<file path="config.mk">
export PLATFORM = asap7
export DESIGN_NAME = param_load_ctrl
export DESIGN_NICKNAME = d
export VERILOG_FILES = /design/src/rtl/cnn_param_pkg.sv /design/src/rtl/rr_arb2.sv /design/src/rtl/param_load_ctrl.sv
export SDC_FILE = /design/constraint.sdc
export NUM_CORES = 1
export LEC_CHECK = 0
export ABC_AREA = 1
export BUFFER_PORTS_ARGS = -buffer_cell BUFx2_ASAP7_75t_R
export CORE_UTILIZATION = 50
export CORNER = TC
export CTS_CLUSTER_SIZE = 30
export DETAILED_ROUTE_END_ITERATION = 10
export MAX_ROUTING_LAYER = M5
export PLACE_DENSITY_LB_ADDON = 0.12
export RECOVER_POWER = 25
export SLEW_MARGIN = 10
export SYNTH_ARGS = -nofsm -noshare
export SYNTH_HDL_FRONTEND = slang
export SYNTH_SLANG_ARGS = --single-unit
export TNS_END_PERCENT = 30
</file>
<file path="constraint.sdc">
# times in ps, capacitances in fF
create_clock -name clk -period 320 [get_ports clk]
set_input_delay 0 -clock clk [delete_from_list [all_inputs] [get_ports clk]]
set_output_delay 0 -clock clk [all_outputs]
set_load 1 [all_outputs]
</file>
<file path="src/rtl/cnn_param_pkg.sv">
// Shared definitions for the CNN parameter-load controller.
//   - default segment sizes (words per parameter buffer)
//   - FSM state encoding
//   - one-hot buffer bit positions {db,dw,cb,cw}
//   - arbiter read-enable patterns per engine
package cnn_param_pkg;

    localparam int N_CW_DEF = 288;
    localparam int N_CB_DEF = 32;
    localparam int N_DW_DEF = 288;
    localparam int N_DB_DEF = 32;

    localparam int SEG_CW = 0;
    localparam int SEG_CB = 1;
    localparam int SEG_DW = 2;
    localparam int SEG_DB = 3;

    // Conv engine reads conv weights+bias, dwconv engine reads dw weights+bias.
    localparam logic [3:0] R_EN_CONV = 4'b0011;
    localparam logic [3:0] R_EN_DW   = 4'b1100;

    typedef enum logic [2:0] {
        IDLE  = 3'd0,
        LD_CW = 3'd1,
        LD_CB = 3'd2,
        LD_DW = 3'd3,
        LD_DB = 3'd4,
        READY = 3'd5
    } state_e;

    // Buffer write-enable bit for the segment being loaded; zero outside LD_*.
    function automatic logic [3:0] seg_onehot(input state_e s);
        case (s)
            LD_CW:   return 4'(1 << SEG_CW);
            LD_CB:   return 4'(1 << SEG_CB);
            LD_DW:   return 4'(1 << SEG_DW);
            LD_DB:   return 4'(1 << SEG_DB);
            default: return 4'b0000;
        endcase
    endfunction

    function automatic state_e next_seg(input state_e s);
        case (s)
            LD_CW:   return LD_CB;
            LD_CB:   return LD_DW;
            LD_DW:   return LD_DB;
            LD_DB:   return READY;
            default: return IDLE;
        endcase
    endfunction

endpackage

</file>
<file path="src/rtl/rr_arb2.sv">
// Two-requester round-robin arbiter for the parameter buffers.
// Ports:
//   clk, rst_n   clock / async active-low reset (already synchronised)
//   en           arbitration allowed (controller in READY, no restart)
//   req[1:0]     {dwconv, conv} read requests
//   gnt[1:0]     registered one-hot grant
//   r_en[3:0]    one-cycle buffer read enables at the start of a grant
module rr_arb2
    import cnn_param_pkg::*;
(
    input  logic       clk,
    input  logic       rst_n,
    input  logic       en,
    input  logic [1:0] req,
    output logic [1:0] gnt,
    output logic [3:0] r_en
);

    logic [1:0] gnt_q, gnt_d;
    logic [3:0] r_en_q, r_en_d;
    // 1 when the dwconv engine was granted most recently.
    logic       last_q, last_d;
    logic [1:0] pick;

    always_comb begin
        gnt_d  = gnt_q;
        r_en_d = 4'b0000;
        last_d = last_q;
        pick   = (req == 2'b11) ? (last_q ? 2'b01 : 2'b10) : req;
        if (!en) begin
            gnt_d = 2'b00;
        end else if (gnt_q == 2'b00) begin
            if (req != 2'b00) begin
                gnt_d  = pick;
                r_en_d = pick[0] ? R_EN_CONV : R_EN_DW;
                last_d = pick[1];
            end
        end else if ((gnt_q & req) == 2'b00) begin
            gnt_d = 2'b00;
        end
    end

    // last_q resets to 1 so the conv engine wins the first tie.
    always_ff @(posedge clk or negedge rst_n) begin
        if (!rst_n) begin
            gnt_q  <= 2'b00;
            r_en_q <= 4'b0000;
            last_q <= 1'b1;
        end else begin
            gnt_q  <= gnt_d;
            r_en_q <= r_en_d;
            last_q <= last_d;
        end
    end

    assign gnt  = gnt_q;
    assign r_en = r_en_q;

endmodule

</file>
<file path="src/rtl/param_load_ctrl.sv">
// Streams CNN parameters into four buffers (conv weights, conv bias,
// dwconv weights, dwconv bias) in fixed order, then arbitrates read access
// between the conv and dwconv engines.
// Ports:
//   clk, rst_n            clock / async active-low reset
//   start                 begin (re)load; ignored while loading
//   s_valid/s_data/s_ready  parameter word stream
//   wr_sel/wr_addr/wr_data  buffer write port, one-hot {db,dw,cb,cw}
//   seg_done, load_done   per-segment / overall load status
//   req, gnt, r_en        read arbitration {dwconv, conv}
//
// state | meaning
// IDLE  | waiting for start after reset
// LD_CW | loading conv weights
// LD_CB | loading conv bias
// LD_DW | loading dwconv weights
// LD_DB | loading dwconv bias
// READY | all loaded, read arbitration active
module param_load_ctrl
    import cnn_param_pkg::*;
#(
    parameter int N_CW = N_CW_DEF,
    parameter int N_CB = N_CB_DEF,
    parameter int N_DW = N_DW_DEF,
    parameter int N_DB = N_DB_DEF,
    parameter int AW   = 9
) (
    input  logic          clk,
    input  logic          rst_n,
    input  logic          start,
    input  logic          s_valid,
    input  logic [15:0]   s_data,
    output logic          s_ready,
    output logic [3:0]    wr_sel,
    output logic [AW-1:0] wr_addr,
    output logic [15:0]   wr_data,
    output logic [3:0]    seg_done,
    output logic          load_done,
    input  logic [1:0]    req,
    output logic [1:0]    gnt,
    output logic [3:0]    r_en
);

    // Reset asserts asynchronously, releases two edges later.
    logic rst_meta_q, rst_sync_q;

    always_ff @(posedge clk or negedge rst_n) begin
        if (!rst_n) begin
            rst_meta_q <= 1'b0;
            rst_sync_q <= 1'b0;
        end else begin
            rst_meta_q <= 1'b1;
            rst_sync_q <= rst_meta_q;
        end
    end

    state_e        state_q, state_d;
    logic [AW-1:0] cnt_q, cnt_d;
    logic [3:0]    seg_done_q, seg_done_d;
    logic [3:0]    seg_bit;
    logic [AW-1:0] last_idx;
    logic          accept;
    logic          arb_en;

    always_comb begin
        seg_bit = seg_onehot(state_q);
        case (state_q)
            LD_CW:   last_idx = AW'(N_CW - 1);
            LD_CB:   last_idx = AW'(N_CB - 1);
            LD_DW:   last_idx = AW'(N_DW - 1);
            LD_DB:   last_idx = AW'(N_DB - 1);
            default: last_idx = '0;
        endcase
    end

    assign s_ready = (seg_bit != 4'b0000);
    assign accept  = s_valid && s_ready;

    always_comb begin
        state_d    = state_q;
        cnt_d      = cnt_q;
        seg_done_d = seg_done_q;
        case (state_q)
            IDLE: begin
                if (start) begin
                    state_d = LD_CW;
                    cnt_d   = '0;
                end
            end
            READY: begin
                if (start) begin
                    state_d    = LD_CW;
                    cnt_d      = '0;
                    seg_done_d = 4'b0000;
                end
            end
            default: begin
                if (!s_ready) begin
                    state_d = IDLE;
                end else if (accept) begin
                    if (cnt_q == last_idx) begin
                        state_d    = next_seg(state_q);
                        cnt_d      = '0;
                        seg_done_d = seg_done_q | seg_bit;
                    end else begin
                        cnt_d = cnt_q + 1'b1;
                    end
                end
            end
        endcase
    end

    always_ff @(posedge clk or negedge rst_sync_q) begin
        if (!rst_sync_q) begin
            state_q    <= IDLE;
            cnt_q      <= '0;
            seg_done_q <= 4'b0000;
        end else begin
            state_q    <= state_d;
            cnt_q      <= cnt_d;
            seg_done_q <= seg_done_d;
        end
    end

    assign wr_sel    = accept ? seg_bit : 4'b0000;
    assign wr_addr   = cnt_q;
    assign wr_data   = s_data;
    assign seg_done  = seg_done_q;
    assign load_done = (state_q == READY);

    // A restart from READY drops any grant on the same edge as the state change.
    assign arb_en = (state_q == READY) && !start;

    rr_arb2 u_arb (
        .clk   (clk),
        .rst_n (rst_sync_q),
        .en    (arb_en),
        .req   (req),
        .gnt   (gnt),
        .r_en  (r_en)
    );

endmodule

</file>
# After elaboration in Yosys (flattened, before gate mapping)
# Cells that the tools add are included.
# totals
regBits,25
inputBits,22
output_inout_bits,41
word_cells,75
# classes
n_addsub,1
n_eq_ne,13
muxes,29
bitwise_logic,3
reduce_logical,21
# op_table
op,n
9-bit two-way mux,5
4-bit two-way mux,9
9-bit case mux with 2 select lines,1
4-bit case mux with 4 select lines,1
3-bit two-way mux,5
2-bit two-way mux,6
3-bit case mux with 4 select lines,1
2-bit nonzero test,6
9-bit by 1-bit adder with 9-bit output (second input constant),1
9-bit == test,1
3-bit AND reduction,3
4-bit case mux with 2 select lines,1
3-bit by 2-bit == test with 1-bit output (second input constant),2
3-bit == test (second input constant),2
3-bit by 2-bit != test with 1-bit output (second input constant),2
3-bit != test (second input constant),2
2-bit OR reduction,3
5-bit AND reduction,1
2-bit logical NOT,2
4-bit OR,1
4-bit nonzero test,1
3-bit by 1-bit == test with 1-bit output (second input constant),1
3-bit logical NOT,1
2-bit bitwise AND,1
other kinds (7),8

# Logic depth before layout (Yosys ltp)
# Gate-level depths: netlist of the first run.
# logic_depth
ltp_word,8
ltp_mapped,9
ltp_nobuf,8

# Hierarchy
# A second synthesis of the first run with hierarchy kept.
# unflattened
hier_cells,201
hier_area_um2,24.509
# by_module_without_submodules
module,n_inst,cells_per_inst,area_each_um2,seq_area_each_um2
param_load_ctrl,1,167,20.295,6.823
rr_arb2,1,34,4.214,1.895

# Worst setup path before layout of the first run
# Ideal clock, no wire load.
# synth_path
path_kind,register to register
start,reg state_q[1]
end,"reg seg_done_q[1], in the netlist seg_done[1]"
setup_ps,28.2
t_arrival_ps,228.5
required_time_ps,291.8
setup_slack_ps,63.3
path_stages_with_launch,9
path_buffers,1
synth_period_minus_slack_ps,256.7
path_cell_list,DFFASRHQNx1 BUFx12f NAND2x2 XOR2x2 NOR2x2 NOR2x2 AND2x4 NAND2x1 AOI21x1
# synth_between
elab_chain_cells,7
word_cells_on_any_way,24
cone_classes,eq/ne (7); mux (6); bitwise (2); reduce/logical (9)
# synth_rtl
element,line_no,text
start: declaration,param_load_ctrl.sv:57,"state_e state_q, state_d;"
start signal: assignment,param_load_ctrl.sv:119,state_q <= state_d;
"3-bit == test, or another cell as far along","cnn_param_pkg.sv:33, param_load_ctrl.sv:67",
4-bit case mux with 4 select lines,cnn_param_pkg.sv:33,case (s)
4-bit OR,param_load_ctrl.sv:104,seg_done_d = seg_done_q | seg_bit;
4-bit two-way mux,param_load_ctrl.sv:101,if (cnt_q == last_idx) begin
4-bit two-way mux,param_load_ctrl.sv:100,end else if (accept) begin
4-bit two-way mux,param_load_ctrl.sv:98,if (!s_ready) begin
4-bit case mux with 2 select lines,param_load_ctrl.sv:83,case (state_q)
end signal: assignment,param_load_ctrl.sv:121,seg_done_q <= seg_done_d;
end: declaration,param_load_ctrl.sv:59,"logic [3:0] seg_done_q, seg_done_d;"
# Parallel ways exist; a longest one is shown, timed or not. The select of a mux whose other input is x is not followed.
# A chain may end at the register's enable or synchronous reset.

# Worst setup path in the final report of the first run
# layout_path
start,reg state_q[0]
end,"reg cnt_q[8], in the netlist wr_addr[8]"
# layout_between
elab_chain_cells,8
word_cells_on_any_way,22
cone_classes,eq/ne (7); mux (6); reduce/logical (9)
# layout_rtl
element,line_no,text
"3-bit by 2-bit == test with 1-bit output, or another cell as far along","cnn_param_pkg.sv:33, param_load_ctrl.sv:67",
2-bit OR reduction (no source line),-,
9-bit case mux with 2 select lines,param_load_ctrl.sv:67,case (state_q)
9-bit == test,param_load_ctrl.sv:101,
9-bit two-way mux,param_load_ctrl.sv:101,
9-bit two-way mux,param_load_ctrl.sv:100,
9-bit two-way mux,param_load_ctrl.sv:98,
9-bit two-way mux,-,
end signal: assignment,param_load_ctrl.sv:120,cnt_q <= cnt_d;
end: declaration,param_load_ctrl.sv:58,"logic [AW-1:0] cnt_q, cnt_d;"
# Parallel ways exist; a longest one is shown, timed or not. The select of a mux whose other input is x is not followed.

==> results of run 1 <==
## cells in the final DEF (no fill, tap or decap)
cell type and n:
BUFx2 48, INVx1 31, TIEHIx1 24, NAND2x1 23
DFFASRHQNx1 23, NOR2x1 22, AOI21x1 12, OAI21x1 11
NAND3x1 10, AND3x1 7, AND2x2 5, AO21x1 5
BUFx3 5, OA21x2 3, NOR2x2 3, INVx3 2
OAI22x1 2, INVx8 1, NOR3x2 1, INVx4 1
NAND3x2 1, NAND2x2 1, XOR2x2 1, OR4x1 1
AO221x1 1, AO32x1 1, AO31x2 1, AND2x4 1
NOR3x1 1, AOI211x1 1, BUFx6f 1
## flip-flops by register name, summed over array words and instances (netlist names)
signal        cells
u_arb.r_en        2
rst_sync_q        1
u_arb.last_q      1
seg_done          4
state_q           3
u_arb.gnt         2
rst_meta_q        1
wr_addr           9
## cells by family after synthesis
logic type             after synthesis  synth area share, %
AND/OR/NAND/NOR                     76                 32.2
buffers and inverters               57                 15.2
AO/OA/AOI/OAI                       37                 17.3
flip-flops                          23                 34.4
XOR/XNOR                             1                0.633
other                                1                0.173
## Yosys cell counts (all sizes together)
cell type / count / area (µm²)
NOR3: 2 / 0.452
OAI21: 11 / 1.28
TIEHI: 1 / 0.0437
OA21: 3 / 0.306
AOI21: 12 / 1.40
AO221: 1 / 0.146
AND3: 7 / 0.612
DFFASRHQN: 23 / 8.72
AO32: 1 / 0.117
NOR2: 25 / 2.36
AOI211: 1 / 0.175
NAND2: 24 / 2.16
OAI22: 2 / 0.292
OR4: 1 / 0.102
XOR2: 1 / 0.160
INV: 35 / 1.74
AO21: 5 / 0.437
BUF: 22 / 2.11
AO31: 1 / 0.233
NAND3: 11 / 1.90
AND2: 6 / 0.583
## final cells by class
| cell class | count | area (µm²) |
|---|---|---|
| Fill cell | 284 | 19.8 |
| Multi-Input combinational cell | 114 | 12.7 |
| Sequential cell | 23 | 8.72 |
| Timing Repair Buffer | 50 | 3.79 |
| Inverter | 35 | 1.74 |
| Tap cell | 52 | 1.52 |
| Tie cell | 24 | 1.05 |
| Clock buffer | 4 | 0.292 |
## through the flow
| step | power, mW | setup slack (ps) | utilization, % |
|---|---|---|---|
| floorplan | 0.355 | 63.3 | - |
| global placement | 0.390 | 34.2 | 57.4 |
| detailed placement | 0.390 | 29.6 | 57.4 |
| CTS | 0.430 | 27.5 | 60.0 |
| global route | 0.446 | 16.9 | 60.0 |
| finish | 0.427 | 25.8 | 60.0 |
## per-layer routing
layer	vias up	part of all wire, %
M1	677	-
M5	0	9.0
M6	0	0
M7	-	0
M4	47	12
M3	87	44
M2	901	35
## final timing paths
kind	from	to	slack [ps]	cells after the start
worst max-delay path	state_q[0]$_DFFE_PN0P_	wr_addr[8]$_DFFE_PN0P_	26	7
worst min-delay path	s_data[9]	wr_data[9]	0.06	0
worst max register to register	state_q[0]$_DFFE_PN0P_	wr_addr[8]$_DFFE_PN0P_	26	7
worst min register to register	rst_meta_q$_DFF_PN0_	rst_sync_q$_DFF_PN0_	41	1
max in group asynchronous	rst_sync_q$_DFF_PN0_	u_arb.last_q$_DFFE_PN1P_	154	1
min in group asynchronous	rst_n	rst_sync_q$_DFF_PN0_	9	6
## worst max-delay path: stages, from the launching register on
cell and delay (ps):
DFFASRHQNx1 104, NAND2x2 37, NOR2x1 21, OAI21x1 29, NAND2x1 26, NAND2x1 30, OAI21x1 16, AOI21x1 13
## report_power, final
part           total [mW]  internal, mW  switching, mW
logic               0.270         0.108          0.162
registers           0.118        0.0935         0.0248
clock network      0.0386        0.0128         0.0258
## repair_timing
item,CTS,global route
endpoints found under the hold margin,16,0
setup buffers,0,0
setup endpoints to repair,0,0
hold buffers,14,0
==> results.md, run 1 <==
Outcome:
- The run finished with clean final reports.

Detailed routing:
- After the first detailed-routing iteration, the DRC count stood at 17.
- The first TritonRoute pass finished after 3 iterations.
- In the detailed route, the total length drawn on M4 is 57 µm.
- In the routed design, unresolved DRC markers number 0.
- The routed design uses 207 µm of M3 wire.
- After detailed routing, the average wire length per cell comes to 1.55 µm.
- The M2 layer wirelength in the final routing is 162 µm.
- In the routed layout, each cell is associated on average with a via count of 5.67.
- The wire length after detailed routing is 469 µm.
- The total number of vias is 1,712.
- Once detail routing completed, the nets flagged for antenna violations numbered 0.

Yosys:
- The number of distinct library cells after synthesis is 31.
- For this run, the number of Yosys warnings is 1.
- The mapped cell area is 25.3 µm².
- For this run, the register share of the synthesized area comes to 34.4%.
- The mean cell area of the mapped netlist is 0.130 µm².
- The count of mapped cells out of synthesis is 195.
- After synthesis the netlist holds a flip-flop and latch count of 23.

Placement:
- The count of port buffers added during placement is 30.
- The post-detailed-placement cell area is 28.5 µm².
- Summed over all nets, the half-perimeter wirelength after detailed placement is 394 µm.
- The last weighted congestion value of the routability-driven placer is 0.524.
- In this run, placement finished with an instance count of 284.

Final layout:
- After the flow finishes, the layout carries non-filler instances totaling 302.
- The net count of the finished layout is 273.
- The layout cell share with drive strength beyond 1 is 30.0%.
- The count of inserted antenna diode cells is 0.
- The total non-filler cell area in the finished layout is 29.8 µm².
- From synthesis to final layout, the design area changed by 17.7%.

Clock tree:
- After clock tree synthesis, the repair step resized 0 gates.
- The clock tree from TritonCTS is built.
- The maximum clock path buffer count is 2.
- At the later pin of the worst-skew pair, clock insertion delay measures 49 ps.
- The deepest level of the CTS H-tree is 1.
- The number of clock buffers added by TritonCTS is 3.
- The clock transition at the register clock pins on the worst setup and hold paths after CTS is 39 ps.
- The root cell of the clock tree is BUFx2.
- CTS saw 23 sinks.

Worst setup path:
- Data on the critical path arrives at its endpoint at 326 ps.
- The kind of end point of the critical path is a register.
- The largest driver fanout on the critical path is 7.
- The startpoint type of the worst setup path is a register.
- The setup path with the least slack is of type reg -> reg.
- The required arrival time at the worst endpoint is 352 ps.

Floorplanning:
- The floorplan step set the die height to 9.12 µm.
- The effective utilization at floorplan is 51.0%.
- The floorplan die width is 9.12 µm.
- The core area is 49.7 µm².
- The die covers 83.1 µm².
- The number of top-level pins is 63.
- The row count is 26.

STA:
- Summed over all failing endpoints, the final setup total negative slack is 0 ps.
- The worst-case headroom to the max-slew limit is 41.5%.
- Setup repair after global routing left no endpoint under its margin.
- The final setup violation count is 0.
- The hold violation total from the final report was 0.
- The maximum achievable frequency is 3400 MHz.
- The clock skew is 4.38 ps.
- The number of pins exceeding their max-slew limit in the final report is 0.
- Of the available clock period, the critical path in the final layout requires 91.9%.
- The worst hold slack is 0.0596 ps.
- For the pin with the worst max-slew slack, the measured transition is 187 ps.
- The worst path needs 294 ps of the cycle, external delays included.

Pwr:
- The total power density per cell area is 14,300 mW/mm².
- IR analysis of the VDD net gives a maximum drop of 2.85 mV.
- The analysis attributes to cell leakage a power of 20.5 nW.

Worst hold path:
- The path category of the worst min-delay check is in -> out.

GRT:
- The M3 layer usage reported by global route is 13.3%.
- The M2 track demand over resource is 15.2%.
- The layer with the highest usage is M2.
- The via count of the first global-routing pass is 1,632.
- The M4 layer usage reported by global route is 3.60%.
- The remaining global-route overflow is 0.
- The global-route wire length before repair is 763 µm.
- The largest net degree at the start of global routing is 22.
- In the global route stage, overall resource usage came out at 9.51%.

Run:
- The total of max-cap violations is 0.
(Power assumes the default switching activity.)
==> run 2: changes to the inputs <==
MAX_ROUTING_LAYER = not set   (was M5)
REMOVE_ABC_BUFFERS = 1   (was not set)
==> results.md, run 2 (synthesis results as in run 1) <==
Detailed routing:
- The DRC violation count after routing is 0.
- The total number of vias is 1,747.
- The count of antenna-violating nets left after detailed routing is 0.
- Dividing the detail-routed wire length by the instance count gives 1.56 µm.
- Before antenna repair, the detailed router went through 2 iterations.
- After the first detailed-routing iteration, the DRC count stood at 27.
- The mean number of vias per cell is 5.78.
- The wire length after detailed routing is 470 µm.

Run:
- The total of max-cap violations is 0.

Worst setup path:
- In this run the worst setup path begins at state_q[1]$_DFFE_PN0P_.
- Measured in cells, the most critical reg-to-reg path has a length of 8.
- The largest incremental delay on the critical path is 99 ps.
- STA puts the critical path data required time at 359 ps.
- The slowest stage of the critical path belongs to the cell DFFASRHQNx1.
- For the worst setup path, the data arrival time is 333 ps.
- The cell that appears most often on the critical path is NAND2x1.
- The startpoint type of the worst setup path is a register.
- The startpoint of the lowest-slack register-to-register path is state_q[1]$_DFFE_PN0P_.
- The worst setup path is captured at a register.
- The critical path goes through BUFx3, INVx8, NOR3x2, OAI21x1, NAND2x1, NAND2x1, NAND2x1, AND3x1.
- The worst setup path is of the reg -> reg kind.
- Of all nets on the critical path, the largest fanout is 6.

Clock tree:
- The root cell of the clock tree is BUFx2.
- The maximum clock path buffer count is 2.
- Clock tree synthesis found a total of 23 sinks.
- The clock tree from TritonCTS is built.
- The total clock buffers created by CTS is 3.
- The deepest level of the CTS H-tree is 1.
- The clock transition at the register clock pins on the worst setup and hold paths after CTS is 44 ps.
- The number of cells upsized or downsized after cts is 0.
- After clock tree synthesis, the flow added hold-fix buffers numbering 15.
- Clock latency on the worst-skew pair, taken at its later pin, is 50 ps.
- The setup fix buffers added after clock tree synthesis is 0.

Final layout:
- The net count of the finished layout is 273.
- The flip-flop count of the largest register after layout is 9.
- The post-route netlist has 30.0% of its cells at a drive strength greater than 1.
- At the end of the flow the core is filled with cells to 59.9%.
- The count of inserted antenna diode cells is 0.
- The most common library cell in the layout ignoring fill and taps is BUFx2.
- The library cells used most frequently in the layout, excluding fill and tap cells, are BUFx2 (48), INVx1 (31), TIEHIx1 (24).
- The final standard cell count with taps included and fillers excluded is 302.
- The synthesis-to-finish area growth is 17.5%.

Pwr:
- Dividing total power by cell area gives a power density of 14,400 mW/mm².
- The leakage power summed over all cells is 20.3 nW.
- VDD sags by at most 3.45 mV.

GRT:
- The via count of the first global-routing pass came to 1,670.
- The global-route wire length before repair is 756 µm.
- The largest net degree at the start of global routing is 22.
- Global routing finished with a remaining overflow of 0.
- For this run, the total global-route usage over all layers was measured as 7.45%.

STA:
- Setup repair after global routing left no endpoint under its margin.
- The sum of negative setup slack is 0 ps.
- The worst-margin pin slew is 185 ps.
- After layout, the worst path uses 91.9% of the clock period.
- For this run, the top clock speed supported by timing is 3400 MHz.
- Across the routed clock network, the largest skew measured is 5.80 ps.
- Measured against its own limit, the worst slew margin works out to 42.2%.
- The hold violation total from the final report was 0.
- The clock period minus final worst setup slack is 294 ps.
- The final setup violation count is 0.
- The number of pins exceeding their max-slew limit in the final report came to 0.

Placement:
- The count of buffers added on input and output ports is 30.
- At the end of routability-driven placement, the weighted congestion stood at 0.543.
- Detailed placement finished with a half-perimeter wire length of 371 µm.
- Including well taps, the total number of placed cells is 283.

Floorplanning:
- After floorplanning, the core was divided into 26 placement rows.
- From bottom edge to top edge, the die measures 9.12 µm.
- The floorplan step defined a die boundary enclosing 83.1 µm².
- The core area is 49.7 µm².
- For this design the top-level I/O count stands at 63.
- The initial utilization of the core area, before any placement, comes to 51.0%.
- The floorplan die width is 9.12 µm.

Outcome:
- The flow ran to the end, and the final reports show no timing, DRC or antenna violations.

Worst hold path:
- The path category of the worst min-delay check is in -> out.
- In this run the most critical hold path is launched from s_data[15].
- The worst hold path passes through 0 cells.
-- run 2: cell count changes in the layout (fill, tap and decap cells not counted), sizes merged --
cell,delta
BUF,-1
INV,+1
-- run 2: worst max-delay path: cells and delay by family (launching register included) --
family,cells,cell delay [ps]
buf+inv,2,57
compound gates,1,18
simple gates,5,105
flops,1,99
-- run 2: power by group --
part           total (mW)  internal (mW)  switching, mW
Sequential          0.119         0.0935         0.0253
Combinational       0.269          0.106          0.163
Clock              0.0395         0.0113         0.0281
Total               0.427          0.211          0.216
-- run 2: area by class of cell --
cell class              instances  area [µm²]
inverters                      35        1.74
tie cells                      24        1.05
clock inverters                 1      0.0875
clock buffers                   3       0.219
well taps                      52        1.52
fillers                       312        19.9
multi-input cells             114        12.7
flip-flops and latches         23        8.72
repair buffers                 50        3.72
-- run 2: final timing paths --
check / slack [ps] / to
worst min register to register: 46 / rst_sync_q$_DFF_PN0_
worst max-delay path: 26 / wr_addr[7]$_DFFE_PN0P_
worst min-delay path: 0.03 / wr_data[15]
worst max register to register: 26 / wr_addr[7]$_DFFE_PN0P_
max in group asynchronous: 158 / u_arb.last_q$_DFFE_PN1P_
min in group asynchronous: 9 / rst_meta_q$_DFF_PN0_
-- run 2: metal layers --
metal,routed length [µm],up-vias,global-route usage [%]
M3,216,75,14.6
M5,23,16,1.50
M1,-,677,-
M2,172,938,15.3
M7,0,-,0
M6,10,4,1.60
M4,47,37,4.06
-- run 2: stage by stage --
step | setup WS (ps) | area, µm² | power (mW) | hold slack, ps
3_3_place_gp | 30.7 | 28.4 | 0.388 | -7.50
6_report | 26.0 | 29.8 | 0.427 | 0.0278
2_1_floorplan | 12.2 | 24.2 | 0.330 | -21.2
4_1_cts | 27.0 | 29.8 | 0.430 | 0.0328
5_1_grt | 19.1 | 29.8 | 0.446 | 0.0302
3_5_place_dp | 27.3 | 28.4 | 0.388 | -7.17
==> run 3: changes to the inputs <==
clock period = 370 ps   (was 320 ps; I/O delays follow)
==> results.md, run 3 (synthesis results as in run 1) <==
Outcome:
- The flow ran to the end, and the final reports show no timing, DRC or antenna violations.

Detailed routing:
- The wire length after detailed routing is 447 µm.
- The number of search-and-repair iterations in the first detailed-routing pass is 2.
- The DRC violation count after routing is 0.
- The routed layout has 1,686 vias.
- The mean number of vias per cell is 5.60.
- After the first detailed-routing iteration, the DRC count stood at 33.
- The count of nets left with antenna violations once routing finished came out at 0.
- In the final routing, the length of wire on M2 measures 168 µm.
- The routed design uses 190 µm of M3 wire.
- The post-detailed-route wirelength per cell is 1.49 µm.
- Summed over all nets, wire length on M4 after detailed routing comes to 48 µm.

GRT:
- The largest net degree at the start of global routing is 22.
- The via count of the first global-routing pass came to 1,614.
- After global routing the overflow that remains totals 0.
- The first global-routing pass estimated 719 µm of wire.
- Global routing used 7.15% of the available tracks across all layers.

Final layout:
- The number of fillers in the final layout is 315.
- The flip-flop count of the largest register after layout is 9.
- The layout cell share with drive strength beyond 1 is 29.7%.
- The final standard cell count with taps included and fillers excluded is 301.
- The count of inserted antenna diode cells is 0.
- Relative to the synthesized area, the layout overhead comes to 17.1%.
- The net count of the finished layout is 272.
- In the layout the commonest cells are BUFx2 (49), INVx1 (31), TIEHIx1 (24).
- The most common library cell in the layout ignoring fill and taps is BUFx2.

Clock tree:
- Post-CTS repair changed the size of 0 cells.
- In this run the number of H-tree levels came out at 1.
- The later pin in the worst-skew pair is clocked with a latency of 50 ps.
- After clock tree synthesis, the clock-pin slew on the worst setup and hold paths is 42 ps.
- TritonCTS built the clock tree.
- The total clock buffers created by CTS is 3.
- The root cell of the clock tree is BUFx2.
- The setup fix buffers added after clock tree synthesis is 0.
- The maximum clock path buffer count is 2.
- The tree built by TritonCTS fans out to 23 sinks.

Floorplanning:
- In this run the vertical extent of the chip is 9.12 µm.
- For this configuration, the core starts out at a cell density of 51.0%.
- The row count is 26.
- The die area is 83.1 µm².
- The total area inside the core boundary comes to 49.7 µm².
- The number of top-level pins is 63.
- In this run the horizontal extent of the chip is 9.12 µm.

Worst setup path:
- The capture point of the worst path is wr_addr[7]$_DFFE_PN0P_.
- The startpoint identified for the worst register-to-register timing path is state_q[1]$_DFFE_PN0P_.
- The endpoint identified for the worst register-to-register timing path is wr_addr[7]$_DFFE_PN0P_.
- The required arrival time at the worst endpoint is 408 ps.
- The number of cells on the worst reg-to-reg path is 7.
- The worst setup path is launched from a register.
- Across all register-to-register paths, the minimum setup slack is 68 ps.
- The first element of the critical path is state_q[1]$_DFFE_PN0P_.
- Data arrives at the worst endpoint at 339 ps.
- The largest driver fanout on the critical path is 6.
- The kind of end point of the critical path is a register.
- The worst setup path is of the reg -> reg kind.

STA:
- The clock period minus final worst setup slack is 302 ps.
- The worst path meets setup with 68.4 ps of slack.
- For the pin with the worst max-slew slack, the measured transition is 98.8 ps.
- The final setup violation count is 0.
- The worst-case headroom to the max-slew limit is 69.1%.
- Summed over all failing endpoints, the final setup total negative slack is 0 ps.
- The hold violation total from the final report is 0.
- Setup repair after global routing left no endpoint under its margin.
- The number of pins exceeding their max-slew limit in the final report is 0.
- Between clock sinks in the finished design, the worst skew comes to 4.71 ps.
- The final period utilization is 81.5%.
- Static timing analysis puts the maximum clock frequency at 3320 MHz.

Pwr:
- The total power draw is 362 µW.
- The leakage power summed over all cells is 20.2 nW.
- The total power density per cell area is 12,200 mW/mm².
- Across the VDD grid, the largest voltage drop is 3.06 mV.

Worst hold path:
- The tightest min-delay check is of the in -> out type.
- Counting instances, the worst hold path has a depth of 0.

Placement:
- OpenSTA, run right after detailed placement, puts the worst setup slack at 65.7 ps.
- Port buffering added 30 buffers.
- Detailed placement finished with a half-perimeter wire length of 363 µm.
- The cell count after placement is 282.
- At the end of routability-driven placement, the weighted congestion stood at 0.503.

Run:
- The total of max-cap violations is 0.
==> run 3: cell types whose count changed in the layout (fill, tap and decap cells not counted) <==
cell,delta
BUFx3,-2
BUFx2,+1
==> run 3: how the worst min path moves through the flow <==
stage | end | startpoint | slack, ps
after floorplan | rst_meta_q$_DFF_PN0_ | rst_n | -21
after global placement | rst_sync_q$_DFF_PN0_ | rst_n | -7
after detailed placement | rst_sync_q$_DFF_PN0_ | rst_n | -7
after CTS | wr_data[15] | s_data[15] | 0.03
after global routing | wr_data[15] | s_data[15] | 0.03
final | wr_data[15] | s_data[15] | 0.03
==> run 3: cell type report <==
type / instances / area (µm²) / area share [%]
tap: 52 / 1.52 / 5.11
sequential: 23 / 8.72 / 29.4
clock buffer: 3 / 0.219 / 0.737
clock inverter: 1 / 0.0875 / 0.295
multi-input combinational: 114 / 12.7 / 42.9
tie: 24 / 1.05 / 3.54
inverter: 35 / 1.74 / 5.85
timing repair buffer: 49 / 3.62 / 12.2
==> run 3: metrics by stage <==
step	utilization (%)	cell area, µm²	hold slack, ps
6_report	59.7	29.7	0.0278
5_1_grt	59.7	29.7	0.0302
4_1_cts	59.7	29.7	0.0328
3_5_place_dp	56.9	28.3	-7.36
3_3_place_gp	56.9	28.3	-7.45
2_1_floorplan	-	24.2	-21.2
==> run 3: worst max-delay path: stages (launching register included) <==
cell,delay (ps)
DFFASRHQNx1,103
BUFx3,46
AOI21x1,16
OAI21x1,22
NAND2x1,34
NAND2x1,22
NAND2x1,14
AND3x1,27
==> run 3: power by group <==
| group | internal, mW | total, mW | switching [mW] |
|---|---|---|---|
| Combinational | 0.0877 | 0.223 | 0.136 |
| Clock | 0.00980 | 0.0337 | 0.0239 |
| Sequential | 0.0808 | 0.105 | 0.0239 |
==> run 3: repair_timing <==
item,CTS,global route
endpoints found under the setup margin,0,0
hold buffers,15,0
hold endpoints to repair,19,0
==> run 3: metal layers <==
metal / track usage, % / vias to the layer above / part of all wire (%)
M1: - / 675 / -
M7: 0 / - / 0
M4: 3.49 / 40 / 11
M5: 2.36 / 16 / 6.3
M6: 1.60 / 4 / 2.2
M2: 15.2 / 878 / 38
M3: 13.2 / 73 / 43
